--- src/rtl/register_file_stage.sv ---
// Register-read pipeline stage: reads two operands, registers the ALU bundle, takes ALU writeback.
// Optional same-cycle writeback forwarding is enabled by defining REGFILE_BYPASS_EN.

package InstructionSetPkg;
    localparam int DataWidth      = 16;
    localparam int ImmediateWidth = 8;

    typedef enum logic [3:0] {
        OP_NOP = 4'd0,
        OP_ADD = 4'd1,
        OP_SUB = 4'd2,
        OP_AND = 4'd3,
        OP_OR  = 4'd4,
        OP_XOR = 4'd5,
        OP_SHL = 4'd6,
        OP_SHR = 4'd7,
        OP_MOV = 4'd8,
        OP_LDI = 4'd9
    } eOperation;

    typedef struct packed {
        logic zero;
        logic negative;
        logic carry;
        logic overflow;
    } sFlags;
endpackage

module register_file_stage #(
    parameter int DataWidth      = InstructionSetPkg::DataWidth,
    parameter int ImmediateWidth = InstructionSetPkg::ImmediateWidth,
    parameter int RegCount       = 8,
    localparam int AddrWidth     = (RegCount > 1) ? $clog2(RegCount) : 1
) (
    input  logic                              Clock,
    input  logic                              nReset,
    input  logic                              InValid,
    output logic                              InReady,
    input  InstructionSetPkg::eOperation      InOperation,
    input  logic [AddrWidth-1:0]              InSrcSel,
    input  logic [AddrWidth-1:0]              InDestSel,
    input  logic [ImmediateWidth-1:0]         InImmField,
    output logic                              OutValid,
    input  logic                              OutReady,
    output InstructionSetPkg::eOperation      Operation,
    output logic signed [DataWidth-1:0]       Src,
    output logic signed [DataWidth-1:0]       Dest,
    output logic signed [ImmediateWidth-1:0]  Imm,
    output logic [AddrWidth-1:0]              DestSel,
    output InstructionSetPkg::sFlags          Flags,
    input  logic                              WbValid,
    input  logic [AddrWidth-1:0]              WbSel,
    input  logic [DataWidth-1:0]              WbData,
    input  InstructionSetPkg::sFlags          WbFlags
);

    logic signed [DataWidth-1:0] regs_r [RegCount];
    InstructionSetPkg::sFlags    flags_r;

    logic                        accept_s;
    logic                        wb_in_range_s;
    logic signed [DataWidth-1:0] src_read_s;
    logic signed [DataWidth-1:0] dest_read_s;

    assign InReady       = !OutValid || OutReady;
    assign accept_s      = InValid && InReady;
    // Writes to a non-existent register are dropped and must never be forwarded either.
    assign wb_in_range_s = ({1'b0, WbSel} < (AddrWidth + 1)'(RegCount));

    // Operand read mux with optional forwarding of the same-cycle writeback.
    always_comb begin
        src_read_s  = '0;
        dest_read_s = '0;
        for (int i = 0; i < RegCount; i++) begin
            src_read_s  = (InSrcSel  == AddrWidth'(i)) ? regs_r[i] : src_read_s;
            dest_read_s = (InDestSel == AddrWidth'(i)) ? regs_r[i] : dest_read_s;
        end
`ifdef REGFILE_BYPASS_EN
        if (WbValid && wb_in_range_s && (InSrcSel == WbSel)) begin
            src_read_s = WbData;
        end else begin
            src_read_s = src_read_s;
        end
        if (WbValid && wb_in_range_s && (InDestSel == WbSel)) begin
            dest_read_s = WbData;
        end else begin
            dest_read_s = dest_read_s;
        end
`endif
    end

`ifdef REGFILE_BYPASS_EN
    assign Flags = WbValid ? WbFlags : flags_r;
`else
    assign Flags = flags_r;
`endif

    // Register file and flag register: reset clear, then ALU writeback.
    always_ff @(posedge Clock) begin
        if (!nReset) begin
            for (int i = 0; i < RegCount; i++) begin
                regs_r[i] <= '0;
            end
            flags_r <= '0;
        end else if (WbValid) begin
            for (int i = 0; i < RegCount; i++) begin
                if (wb_in_range_s && (WbSel == AddrWidth'(i))) begin
                    regs_r[i] <= WbData;
                end else begin
                    regs_r[i] <= regs_r[i];
                end
            end
            flags_r <= WbFlags;
        end else begin
            flags_r <= flags_r;
        end
    end

    // Operand bundle register: loads on accept, holds while stalled, drains on consume.
    always_ff @(posedge Clock) begin
        if (!nReset) begin
            OutValid  <= 1'b0;
            Operation <= InstructionSetPkg::OP_NOP;
            Src       <= '0;
            Dest      <= '0;
            Imm       <= '0;
            DestSel   <= '0;
        end else if (accept_s) begin
            OutValid  <= 1'b1;
            Operation <= InOperation;
            Src       <= src_read_s;
            Dest      <= dest_read_s;
            Imm       <= InImmField;
            DestSel   <= InDestSel;
        end else if (OutValid && OutReady) begin
            OutValid  <= 1'b0;
        end else begin
            OutValid  <= OutValid;
        end
    end

endmodule

--- config.mk ---
export PLATFORM = ihp-sg13g2
export DESIGN_NAME = register_file_stage
export DESIGN_NICKNAME = d
export VERILOG_FILES = /design/src/rtl/register_file_stage.sv
export SDC_FILE = /design/constraint.sdc
export NUM_CORES = 1
export LEC_CHECK = 0
export CELL_PAD_IN_SITES_DETAIL_PLACEMENT = 0
export CELL_PAD_IN_SITES_GLOBAL_PLACEMENT = 2
export CORE_ASPECT_RATIO = 0.5
export CORE_MARGIN = 25
export CORE_UTILIZATION = 48
export CTS_CLUSTER_SIZE = 8
export DETAILED_ROUTE_END_ITERATION = 10
export DONT_BUFFER_PORTS = 1
export GPL_TIMING_DRIVEN = 0
export PLACE_DENSITY = 0.86
export SLEW_MARGIN = 5
export SYNTH_ARGS = -nofsm -noshare
export SYNTH_HDL_FRONTEND = slang
export SYNTH_SLANG_ARGS = --single-unit
--- constraint.sdc ---
create_clock -name Clock -period 2.7 [get_ports Clock]
set_input_delay 0.135 -clock Clock [delete_from_list [all_inputs] [get_ports Clock]]
set_output_delay 0.135 -clock Clock [all_outputs]
set_load 0.02 [all_outputs]
### Word level (Yosys, flattened, before mapping)

Memories as Yosys holds them, arrays and structs flattened.
Index checks and enable logic that the tools add are counted.

* register bits after elaboration: 52
* output and inout port bits: 53
* memories kept: 1
* RAM bits: 128
* bits of input ports: 46
* logic and storage cells: 155

* reductions and logical operators: 8
* equal/unequal tests: 21
* bitwise gates (word level): 16
* muxes and demuxes: 99

Memory list
* regs_r: words 8, bits a word 16, read ports 8, clocked after memory_dff 0, wr ports 8, RTL line 57 `logic signed [DataWidth-1:0] regs_r [RegCount];`

Operator list (count)
* 16-bit 2-to-1 mux: 32
* 1-bit 2-to-1 mux: 67
* 3-bit equality test, second input constant: 12
* 3-bit by 2-bit equality test with 1-bit output, second input constant: 6
* 1-bit bitwise OR: 16
* 3-bit by 1-bit equality test with 1-bit output, second input constant: 3
* 3-bit zero test: 3
* 1-bit logical AND: 2
* 2-bit nonzero test: 1
* 1-bit zero test: 1
* 1-bit logical OR: 1

### Longest topological paths before layout

Gate-level depths: netlist of run 1.

* word-level depth: 9
* mapped depth: 7
* mapped depth without buffers: 5

### Worst setup path before layout of run 1

No wires, ideal clock.

* path type: register to register
* from: reg OutValid
* to: reg Imm[3]
* stages on the path, launching flop included: 7
* clock period less this slack: 1.043 ns
* path buffers: 2
* required time: 2.583 ns
* arrival: 0.927 ns
* library setup time: 0.117 ns
* path slack: 1.657 ns
* cell sequence: dfrbpq_1 -> nand2b_1 -> and2_1 -> buf_2 -> buf_4 -> mux2_1 -> and2_1

* cells in the longest elaborated chain, start to end: 3

RTL lines
* start: declaration: RTL line 43 `output logic OutValid,`
* start signal: assignment: RTL line 138 `OutValid <= OutValid;`
* 1-bit zero test: RTL line 65 `assign InReady = !OutValid || OutReady;`
* 1-bit logical OR: RTL line 65
* named net InReady: RTL line 38 `output logic InReady,`
* 1-bit logical AND: RTL line 66 `assign accept_s = InValid && InReady;`
* end signal: assignment: RTL line 133 `Imm <= InImmField;`
* end: declaration: RTL line 48 `output logic signed [ImmediateWidth-1:0] Imm,`

The timed path passes the listed nets, and every way through them passes these cells.
A chain may end at the register's enable or synchronous reset.

### Final worst setup path of run 1

* from: in InDestSel[0]
* to: reg Dest[14]

* cells in the longest elaborated chain, start to end: 9
* elaborated cells on any way between the ends: 16
* classes of those cells: 7 x eq/ne; 8 x mux; 1 x reduce/logical

RTL lines
* start: declaration: RTL line 41 `input logic [AddrWidth-1:0] InDestSel,`
* 3-bit zero test: RTL line 76 `dest_read_s = (InDestSel == AddrWidth'(i)) ? regs_r[i] : dest_read_s;`
* 16-bit 2-to-1 mux (7 in series): RTL line 76
* 16-bit 2-to-1 mux *: RTL line 76
* end signal: assignment: RTL line 132 `Dest <= dest_read_s;`
* end: declaration: RTL line 47 `output logic signed [DataWidth-1:0] Dest,`

Every way passes the cells marked *; elsewhere a longest branch is shown, timed or not.

==> results of run 1 <==
-- synth_stat cells (all sizes together), types with 2 or more instances --
cell type and number:
a21oi 63, a221oi 23, a22oi 32, and2 165, buf 100, dfrbpq 180, inv 8, mux2 191
mux4 14, nand2 15, nand2b 15, nand3 9, nand3b 2, nor2 27, nor2b 18, nor3 7
o21ai 60
-- worst register-to-register path, stage by stage (launching register included) --
cell and delay [ns]:
sg13g2_dfrbpq_1 0.23, sg13g2_nand2b_1 0.17, sg13g2_nand2_1 0.18, sg13g2_buf_2 0.14, sg13g2_buf_1 0.26, sg13g2_nor3_1 0.47, sg13g2_nor2_1 0.09
-- path summary, 6_finish.rpt --
kind | from | end | slack (ns) | depth (start not counted)
worst min register to register | Src[7]$_SDFFE_PN0P_ | Src[7]$_SDFFE_PN0P_ | 0.40 | 2
worst max-delay path | InDestSel[0] | Dest[14]$_SDFFE_PN0P_ | 0.77 | 9
worst max register to register | OutValid$_SDFFE_PN0P_ | Dest[1]$_SDFFE_PN0P_ | 1.03 | 6
worst min-delay path | InValid | Src[7]$_SDFFE_PN0P_ | 0.04 | 3
-- cells by family after synthesis --
group                  share of synthesized area [%]
flip-flops                                      48.4
AND/OR/NAND/NOR                                 12.7
AO/OA/AOI/OAI                                   9.93
buffers and inverters                           7.00
other                                         0.0398
multiplexers                                    21.9
-- layer usage --
layer	up-vias	GRT usage (%)	wire, um
Metal4	45	0.193	1970
Metal1	3898	-	-
Metal2	3754	23.0	22700
Metal3	328	21.5	27700
Metal5	-	0.670	1080
-- power by group --
| group | internal, uW | total [uW] | switching [uW] |
|---|---|---|---|
| logic | 231 | 557 | 325 |
| clock network | 1770 | 2680 | 902 |
| registers | 3720 | 3800 | 77.4 |
| total | 5730 | 7030 | 1300 |
-- timing repair --
item	in CTS	in global routing
hold endpoints to repair	17	0
setup buffers	0	0
hold buffers	17	0
-- through the flow --
stage	std cells	hold WS, ns	setup slack (ns)
6_report	1255	0.0352	0.774
5_1_grt	1255	0.0240	0.780
4_1_cts	1255	0.0156	0.907
3_5_place_dp	1177	0.309	0.502
3_3_place_gp	1113	0.308	1.22
2_1_floorplan	1113	0.302	1.66
-- sequential cells by signal, indices dropped and copies added, names as in the netlist --
signal / flops
regs_r: 128
Dest: 16
Src: 16
Imm: 8
Flags: 4
Operation: 4
DestSel: 3
OutValid: 1
-- final cells by class --
cell class	count	area, um^2
Timing Repair Buffer	81	742
Clock buffer	49	1500
Clock inverter	12	65.3
Buffer	100	1230
Fill cell	1964	15600
Sequential cell	180	8820
Inverter	8	47.2
Tie cell	180	1310
Multi-Input combinational cell	645	8130
==> summary.txt, run 1 <==
Yosys
  – Library cell with the largest summed area after synthesis: sg13g2_dfrbpq_1
  – Number of warnings printed during yosys synthesis: 1
  – Gate count after technology mapping: around 930
  – Average cell area after synthesis: 19.5 um^2
  – Post-synthesis register bit count: 180
  – Post-synth design cell area: 18200 um^2
  – Area fraction of the dominant cell type after synthesis: between 40% and 50%
  – Biggest area contributors in the synthesized netlist: sg13g2_dfrbpq_1 (48%), sg13g2_mux2_1 (19%), sg13g2_and2_1 (8.2%)
  – Count of different cell masters after synthesis: 30
  – Ys flop type: sg13g2_dfrbpq_1
  – Share of synthesized area occupied by flip-flops and latches: between 40% and 50%

Worst setup path
  – CP peak stage delay: 0.36 ns
  – Critical path cell sequence: buf_4, buf_1, buf_4, buf_1, buf_4, buf_1, nor2_1, a221oi_1, a21oi_1
  – Gate family responsible for the most delay along the worst path: buffers and inverters
  – Critical Path RT: around 3.0 ns
  – Worst Path Class, Setup: in -> reg
  – Bufs and invs on worst path: 6
  – Worst Path Max Fanout: 8
  – Slowest cell on the critical path: sg13g2_a221oi_1
  – Critical path capture point type: register
  – Arrival time of data at the critical path endpoint: between 2 and 2.5 ns
  – Setup crit start kind: input port

Clock tree
  – Post-CTS clock slew at the launch and capture registers of the worst setup and hold paths: approximately 0.03 ns
  – TritonCTS clock tree: built
  – Clock net sink count: 180
  – Number of gates given a new drive strength after cts: 0
  – Total number of H-tree levels: 5
  – Worst-skew pair later-pin latency: roughly 0.38 ns
  – Number of CTS-inserted buffers: between 40 and 50
  – Clock root buffer master: sg13g2_buf_8
  – Clock tree buffer depth: 3

Detailed routing
  – Antenna-violating nets left: 0
  – Average vias per placed instance: 6.39
  – Total wire length: 53500 um
  – First-pass detailed-route iteration total: 5
  – DRC violation count after routing: 0
  – Detailed-route wire length per cell: between 40 and 50 um
  – DR vias: approximately 8000
  – Number of DRC violations after detailed-routing iteration 0: between 400 and 500

Floorplan
  – Die Y-Extent: roughly 190 um
  – Total die area: just over 60000 um^2
  – Die span in x: approximately 330 um
  – Tapcells inserted: 0
  – Core Box Area: between 30000 and 40000 um^2
  – Number of primary I/O pins: 99
  – Starting density of the core: approximately half
  – # rows: 36

Timing
  – Shortest period the worst path allows: ~1.9 ns
  – Final setup violation count: 0
  – Setup repair after global routing missed its margin: false
  – Max Clock Skew: 0.00628 ns
  – Transition at the pin with the smallest max-transition slack: around 0.48 ns
  – Aggregate negative setup slack: 0 ns
  – Tightest slew margin relative to the limit: around four fifths
  – Number of hold violations in the final report: 0
  – Fmax: ~520 MHz
  – Post-route clock period utilization: 71.3%
  – Number of max-fanout violations in the final report: 1
  – Max-slew violation total from the final report: 0

GRT
  – GRT Total Usage: between 10 and 15%
  – Number of global-route vias before repair: slightly above 8000
  – Number of antenna violations at the first check in global routing: 0
  – First-pass GRT wire length: 74700 um
  – Overflow after GRT: 0
  – Pin count of the biggest net entering global routing: 17

Cells and area
  – Area Overhead vs Synth: 19.8%
  – Commonest cells after routing, fill and taps aside: sg13g2_mux2_1 (191), sg13g2_dfrbpq_1 (180), sg13g2_tiehi (180)
  – Finished Core Util: approximately three fifths
  – Finished Cell Area: between 20000 and 25000 um^2
  – Number of inserted diodes: 0
  – Net count reported at finish: around 1300
  – Fraction of layout cells with a size suffix above 1: 9.56%
  – Most common library cell in the layout ignoring fill and taps: sg13g2_mux2_1

Placed design
  – Detail Placement HPWL: just over 40000 um
  – Final weighted congestion of routability-driven global placement: 0.530
  – Port buffer count: 0
  – DP Area: roughly 20000 um^2

Power
  – Cell area power density: between 300 and 400 nW/um^2
  – Worst ir drop on vdd: 8.85 mV
  – Sum of internal, switching and leakage power: roughly 7000 uW
  – Cell leakage power: ~1.1 uW

Outcome
  – Outcome: complete, but fails checks
  – Violations in the final reports: max-fanout violations

Min path
  – Worst min path class: in -> reg

Run
  – Max-cap check violation count: 0
No activity file was read; power rests on OpenSTA's default activity.
==> inputs of run 2 (changes only) <==
--- a/config.mk
+++ b/config.mk
@@ -5,16 +5,17 @@
 export SDC_FILE = /design/constraint.sdc
 export NUM_CORES = 1
 export LEC_CHECK = 0
+export ABC_AREA = 1
 export CELL_PAD_IN_SITES_DETAIL_PLACEMENT = 0
 export CELL_PAD_IN_SITES_GLOBAL_PLACEMENT = 2
 export CORE_ASPECT_RATIO = 0.5
 export CORE_MARGIN = 25
-export CORE_UTILIZATION = 48
+export CORE_UTILIZATION = 36
 export CTS_CLUSTER_SIZE = 8
 export DETAILED_ROUTE_END_ITERATION = 10
 export DONT_BUFFER_PORTS = 1
 export GPL_TIMING_DRIVEN = 0
-export PLACE_DENSITY = 0.86
+export PLACE_DENSITY = 0.75
 export SLEW_MARGIN = 5
 export SYNTH_ARGS = -nofsm -noshare
 export SYNTH_HDL_FRONTEND = slang
==> constraint.sdc (replaced) <==
create_clock -name Clock -period 1.7 [get_ports Clock]
set_input_delay 0.085 -clock Clock [delete_from_list [all_inputs] [get_ports Clock]]
set_output_delay 0.085 -clock Clock [all_outputs]
set_load 0.02 [all_outputs]
==> summary.txt, run 2 <==
Worst setup path
  – Worst Path Class, Setup: reg -> reg
  – Reg2Reg Capture Point: Dest[4]$_SDFFE_PN0P_
  – Setup crit start kind: register
  – Worst r2r src: OutValid$_SDFFE_PN0P_
  – Arrival time of data at the critical path endpoint: about 1.7 ns
  – Depth of the most critical reg-to-reg path: 9
  – Critical path capture point type: register
  – Worst Path Max Fanout: 8
  – Minimum setup slack among reg-to-reg paths: roughly 0.14 ns
  – Critical Path RT: around 1.9 ns

Timing
  – Shortest period the worst path allows: approximately 1.6 ns
  – Post-route clock period utilization: 91.8%
  – Tightest slew margin relative to the limit: 78.8%
  – Transition at the pin with the smallest max-transition slack: between 0.5 and 0.6 ns
  – Fmax: approximately 640 MHz
  – Max Clock Skew: about 0.015 ns
  – Number of hold violations in the final report: 0
  – Final setup violation count: 0
  – Max-slew violation total from the final report: 0
  – Setup repair after global routing missed its margin: false
  – Number of max-fanout violations in the final report: 1

Floorplan
  – Core Box Area: between 40000 and 50000 um^2
  – Die span in x: between 300 and 400 um
  – Number of primary I/O pins: approximately 100
  – Tapcells inserted: 0
  – # rows: 40
  – Total die area: 74600 um^2
  – Starting density of the core: 37.2%
  – Die Y-Extent: about 210 um

Detailed routing
  – Antenna-violating nets left: 0
  – Detailed-route wire length per cell: roughly 37 um
  – First-pass detailed-route iteration total: 4
  – Average vias per placed instance: 5.79
  – Total wire length: 57700 um
  – Number of DRC violations after detailed-routing iteration 0: about 490
  – DRC violation count after routing: 0
  – DR vias: around 9000

Yosys
  – Area fraction of the dominant cell type after synthesis: between 50% and 60%
  – Top cell types by occurrence after synthesis: sg13g2_nand2_1 (227), sg13g2_o21ai_1 (188), sg13g2_dfrbpq_1 (180)
  – Count of different cell masters after synthesis: 24
  – Number of warnings printed during yosys synthesis: 1
  – Post-synth design cell area: 17500 um^2
  – Most numerous cell in the Yosys netlist: sg13g2_nand2_1
  – Library cell with the largest summed area after synthesis: sg13g2_dfrbpq_1
  – Share of synthesized area occupied by flip-flops and latches: roughly half
  – Ys flop type: sg13g2_dfrbpq_1
  – Gate count after technology mapping: about 1200
  – Average cell area after synthesis: 14.3 um^2
  – Biggest area contributors in the synthesized netlist: sg13g2_dfrbpq_1 (50%), sg13g2_o21ai_1 (9.7%), sg13g2_nand2_1 (9.4%)
  – Post-synthesis register bit count: 180

Clock tree
  – Worst-skew pair later-pin latency: 0.30 ns
  – TritonCTS clock tree: built
  – Clock net sink count: 180
  – Number of CTS-inserted buffers: 49
  – Post-CTS clock slew at the launch and capture registers of the worst setup and hold paths: 0.02 ns
  – Clock tree buffer depth: 3
  – Total number of H-tree levels: 5
  – Clock root buffer master: sg13g2_buf_16

Cells and area
  – Commonest cells after routing, fill and taps aside: sg13g2_nand2_1 (225), sg13g2_o21ai_1 (188), sg13g2_dfrbpq_1 (180), sg13g2_tiehi (180), sg13g2_nor2_1 (159)
  – Most common library cell in the layout ignoring fill and taps: sg13g2_nand2_1
  – Area Overhead vs Synth: 26.9%
  – Fraction of layout cells with a size suffix above 1: 9.85%
  – Max reg flops: 128
  – Register with the highest flop count: regs_r
  – Net count reported at finish: around 1600
  – Number of inserted diodes: 0
  – Biggest regs: regs_r x128, Dest x16, Src x16
  – Finished Core Util: 47.3%

Power
  – Cell leakage power: roughly 1.7 uW
  – Worst ir drop on vdd: 15.0 mV
  – Sum of internal, switching and leakage power: 12800 uW
  – Cell area power density: a little under 600 nW/um^2

Min path
  – Worst min path class: in -> reg
  – Start point of the worst hold path: WbData[4]
  – Cell depth of the worst min-delay path: 2
  – Endpoint, Worst Hold: regs_r[0][20]$_SDFFCE_PN0P_

Run
  – Max-cap check violation count: 0

Placed design
  – Port buffer count: 0
  – Final weighted congestion of routability-driven global placement: approximately 0.56
  – Detail Placement HPWL: approximately 46000 um

Outcome
  – Outcome: complete, but fails checks
  – Violations in the final reports: max-fanout violations

GRT
  – Number of antenna violations at the first check in global routing: 0
  – Pin count of the biggest net entering global routing: 17
  – GRT Total Usage: 10.1%
  – Number of global-route vias before repair: ~9000
  – Overflow after GRT: 0
  – First-pass GRT wire length: around 80000 um
run 2: critical path: stages, from the launching register on:
cell	delay, ns
sg13g2_dfrbpq_1	0.23
sg13g2_nand2_2	0.12
sg13g2_nand2_2	0.11
sg13g2_inv_2	0.07
sg13g2_buf_4	0.11
sg13g2_buf_2	0.20
sg13g2_buf_2	0.17
sg13g2_buf_1	0.24
sg13g2_o21ai_1	0.11
sg13g2_nor2_1	0.07
run 2: layer usage:
metal | wire length (um) | GRT usage [%] | part of all wire (%) | up-vias
Metal5 | 181 | 0 | 0.31 | -
Metal4 | 2000 | 0.390 | 3.5 | 15
Metal3 | 29500 | 18.8 | 51 | 268
Metal2 | 26000 | 21.3 | 45 | 4208
Metal1 | - | - | - | 4615
run 2: repair_timing:
item,4_1_cts,5_1_grt
setup buffers,0,2
endpoints found under the setup margin,31,21
pin swaps,0,1
hold endpoints to repair,39,5
hold buffers,37,1
resized for setup,6,2
run 2: area by class of cell:
| cell class | count | area (um^2) |
|---|---|---|
| Tie cell | 180 | 1310 |
| Sequential cell | 180 | 8820 |
| Timing Repair Buffer | 103 | 1130 |
| Multi-Input combinational cell | 856 | 7160 |
| Clock buffer | 49 | 2220 |
| Fill cell | 2878 | 24800 |
| Buffer | 71 | 882 |
| Clock inverter | 12 | 65.3 |
| Inverter | 122 | 684 |
run 2: through the flow:
stage | instance area [um^2] | setup slack (ns) | setup TNS (ns) | hold WS [ns] | instances
3_5_place_dp | 19300 | -0.522 | -9.65 | 0.194 | 1472
5_1_grt | 22300 | 0.00238 | 0 | 0.00881 | 1573
2_1_floorplan | 18800 | 0.693 | 0 | 0.185 | 1409
4_1_cts | 22200 | 0.00761 | 0 | 0.00212 | 1570
3_3_place_gp | 18800 | 0.320 | 0 | 0.190 | 1409
6_report | 22300 | 0.139 | 0 | 0.0328 | 1573
run 2: worst max path at each step:
stage                               start                    to  slack (ns)  depth (start not counted)
floorplan           OutValid$_SDFFE_PN0P_   Imm[0]$_SDFFE_PN0P_        0.69                          7
global placement    OutValid$_SDFFE_PN0P_   Src[7]$_SDFFE_PN0P_        0.32                          7
detailed placement  OutValid$_SDFFE_PN0P_   Imm[2]$_SDFFE_PN0P_       -0.52                         10
CTS                 OutValid$_SDFFE_PN0P_   Imm[2]$_SDFFE_PN0P_       0.008                         10
global route        OutValid$_SDFFE_PN0P_  Dest[7]$_SDFFE_PN0P_       0.002                          9
finish              OutValid$_SDFFE_PN0P_  Dest[4]$_SDFFE_PN0P_        0.14                          9
run 2: where the power goes:
group / switching, uW / total [uW] / internal, uW
Combinational: 570 / 835 / 264
Clock: 1700 / 5900 / 4200
Sequential: 142 / 6120 / 5980
Total: 2410 / 12800 / 10400
run 2: cell families after synthesis:
family / count (synthesis) / share of synthesized area [%]
compound gates: 232 / 12.2
buf+inv: 193 / 8.93
other cells: 1 / 0.0414
flops: 180 / 50.3
simple gates: 624 / 28.6
==> inputs of run 3 (changes only) <==
==> constraint.sdc (replaced) <==
create_clock -name Clock -period 1.33 [get_ports Clock]
set_input_delay 0.0665 -clock Clock [delete_from_list [all_inputs] [get_ports Clock]]
set_output_delay 0.0665 -clock Clock [all_outputs]
set_load 0.02 [all_outputs]
==> summary.txt, run 3 (synthesized netlist as in run 2, its figures left out) <==
Worst setup path
  – Worst Path Class, Setup: in -> reg
  – Minimum setup slack among reg-to-reg paths: about 0.08 ns
  – Worst setup startpoint: InSrcSel[2]
  – Arrival time of data at the critical path endpoint: between 1 and 1.5 ns
  – Worst Path Max Fanout: 8
  – Critical Path RT: between 1.5 and 2 ns
  – Critical path capture point type: register
  – Setup crit start kind: input port
  – Worst r2r src: OutValid$_SDFFE_PN0P_

Timing
  – Post-route clock period utilization: between 90% and 100%
  – Max Clock Skew: approximately 0.011 ns
  – Transition at the pin with the smallest max-transition slack: around 0.46 ns
  – Number of max-fanout violations in the final report: 1
  – Setup repair after global routing missed its margin: false
  – Setup slack after layout: between 0.07 and 0.08 ns
  – Number of hold violations in the final report: 0
  – Shortest period the worst path allows: approximately 1.3 ns
  – Tightest slew margin relative to the limit: 81.7%
  – Max-slew violation total from the final report: 0
  – Final setup violation count: 0
  – Fmax: 795 MHz

Run
  – Max-cap check violation count: 0

Cells and area
  – Number of inserted diodes: 0
  – Area Overhead vs Synth: 27.9%
  – Register with the highest flop count: regs_r
  – Net count reported at finish: roughly 1600
  – Max reg flops: roughly 130
  – Fraction of layout cells with a size suffix above 1: 11.0%
  – Commonest cells after routing, fill and taps aside: sg13g2_nand2_1 (225), sg13g2_o21ai_1 (188), sg13g2_tiehi (180)
  – Biggest regs: regs_r x128, Dest x16, Src x16
  – Finished Core Util: 47.7%
  – Most common library cell in the layout ignoring fill and taps: sg13g2_nand2_1
  – Post-route non-filler standard cell count: 1573

Detailed routing
  – Detailed-route wire length per cell: ~37 um
  – DRC violation count after routing: 0
  – DR vias: 9186
  – Total wire length: approximately 58000 um
  – Average vias per placed instance: roughly 5.8
  – First-pass detailed-route iteration total: 5
  – Antenna-violating nets left: 0
  – Number of DRC violations after detailed-routing iteration 0: 431

Clock tree
  – Worst-skew pair later-pin latency: ~0.3 ns
  – Clock net sink count: between 150 and 200
  – Post-CTS clock slew at the launch and capture registers of the worst setup and hold paths: about 0.02 ns
  – TritonCTS clock tree: built
  – Total number of H-tree levels: 5
  – Clock root buffer master: sg13g2_buf_16
  – Number of CTS-inserted buffers: between 40 and 50
  – Clock tree buffer depth: 3

Min path
  – Worst min path class: in -> reg
  – Start point of the worst hold path: WbData[7]

Placed design
  – Detail Placement HPWL: approximately 46000 um
  – Port buffer count: 0
  – Setup WS pre-CTS: -0.892 ns
  – Final weighted congestion of routability-driven global placement: ~0.56
  – DP Cell Count: approximately 1500

Power
  – Worst ir drop on vdd: ~19 mV
  – Cell area power density: 733 nW/um^2
  – Cell leakage power: around 1.7 uW
  – Sum of internal, switching and leakage power: 16500 uW

GRT
  – Pin count of the biggest net entering global routing: 17
  – Number of global-route vias before repair: between 9000 and 10000
  – First-pass GRT wire length: roughly 80000 um
  – Overflow after GRT: 0
  – Number of antenna violations at the first check in global routing: 0
  – GRT Total Usage: about a tenth

Floorplan
  – # rows: 40
  – Total die area: around 75000 um^2
  – Number of primary I/O pins: approximately 100
  – Core Box Area: 47100 um^2
  – Starting density of the core: between 30 and 40%
  – Tapcells inserted: 0
  – Die Y-Extent: roughly 210 um
  – Die span in x: 362 um

Outcome
  – Outcome: complete, but fails checks
  – Violations in the final reports: max-fanout violations
[run 3: changes by cell type in the layout (fill, tap and decap cells not counted)]
cell,previous run,this run
sg13g2_buf_1,69,59
sg13g2_nor3_1,84,78
sg13g2_nor3_2,1,7
sg13g2_buf_8,11,16
sg13g2_buf_2,34,38
sg13g2_nor2_1,159,157
sg13g2_nor2_2,11,13
sg13g2_buf_16,49,50
sg13g2_buf_4,22,21
sg13g2_dfrbpq_1,180,179
sg13g2_dfrbpq_2,0,1
sg13g2_dlygate4sd3_1,38,39
[run 3: path summary, 6_finish.rpt]
check / to / cells past startpoint
setup / recovery: Src[9]$_SDFFE_PN0P_ / 10
hold / removal: regs_r[0][23]$_SDFFCE_PN0P_ / 2
setup reg to reg: Imm[2]$_SDFFE_PN0P_ / 10
hold reg to reg: regs_r[0][24]$_SDFFCE_PN0P_ / 2
[run 3: area by class of cell]
type	count	area (um^2)
clock buffers	49	2220
tie cells	180	1310
fillers	2873	24700
plain buffers	71	896
repair buffers	103	1240
flip-flops and latches	180	8820
inverters	122	684
clock inverters	12	65.3
multi-input cells	856	7210
[run 3: worst max-delay path: stages]
cell and delay, ns:
sg13g2_buf_4 0.10, sg13g2_buf_4 0.11, sg13g2_buf_1 0.24, sg13g2_buf_4 0.20, sg13g2_buf_2 0.17, sg13g2_nor3_1 0.07
sg13g2_nor2_1 0.12, sg13g2_nand3_1 0.14, sg13g2_nor2_2 0.16, sg13g2_nor2b_1 0.06
[run 3: through the flow]
step | TNS, ns | instance area [um^2] | hold slack, ns
floorplan | 0 | 18800 | 0.166
global placement | -0.287 | 18800 | 0.172
CTS | 0 | 22300 | 0.00527
finish | 0 | 22400 | 0.0361
global route | 0 | 22400 | 0.00288
detailed placement | -32.66 | 19300 | 0.175
[run 3: layer usage]
layer   global-route usage, %  vias to the layer above  wire length [um]
Metal5                      0                        -               240
Metal4                  0.395                       16              2240
Metal3                   18.8                      290             29600
Metal2                   21.2                     4260             25700
Metal1                      -                     4620                 -
[run 3: power breakdown]
part	internal (uW)	total, uW	switching (uW)
registers	7640	7820	181
logic	364	1100	735
clock network	5360	7540	2170
[run 3: timing repair]
action	in CTS	in global routing
gates resized for setup	27	14
hold buffers	36	3
setup endpoints to repair	47	25
endpoints found under the hold margin	56	2
setup buffers	0	1
pin swaps	2	4
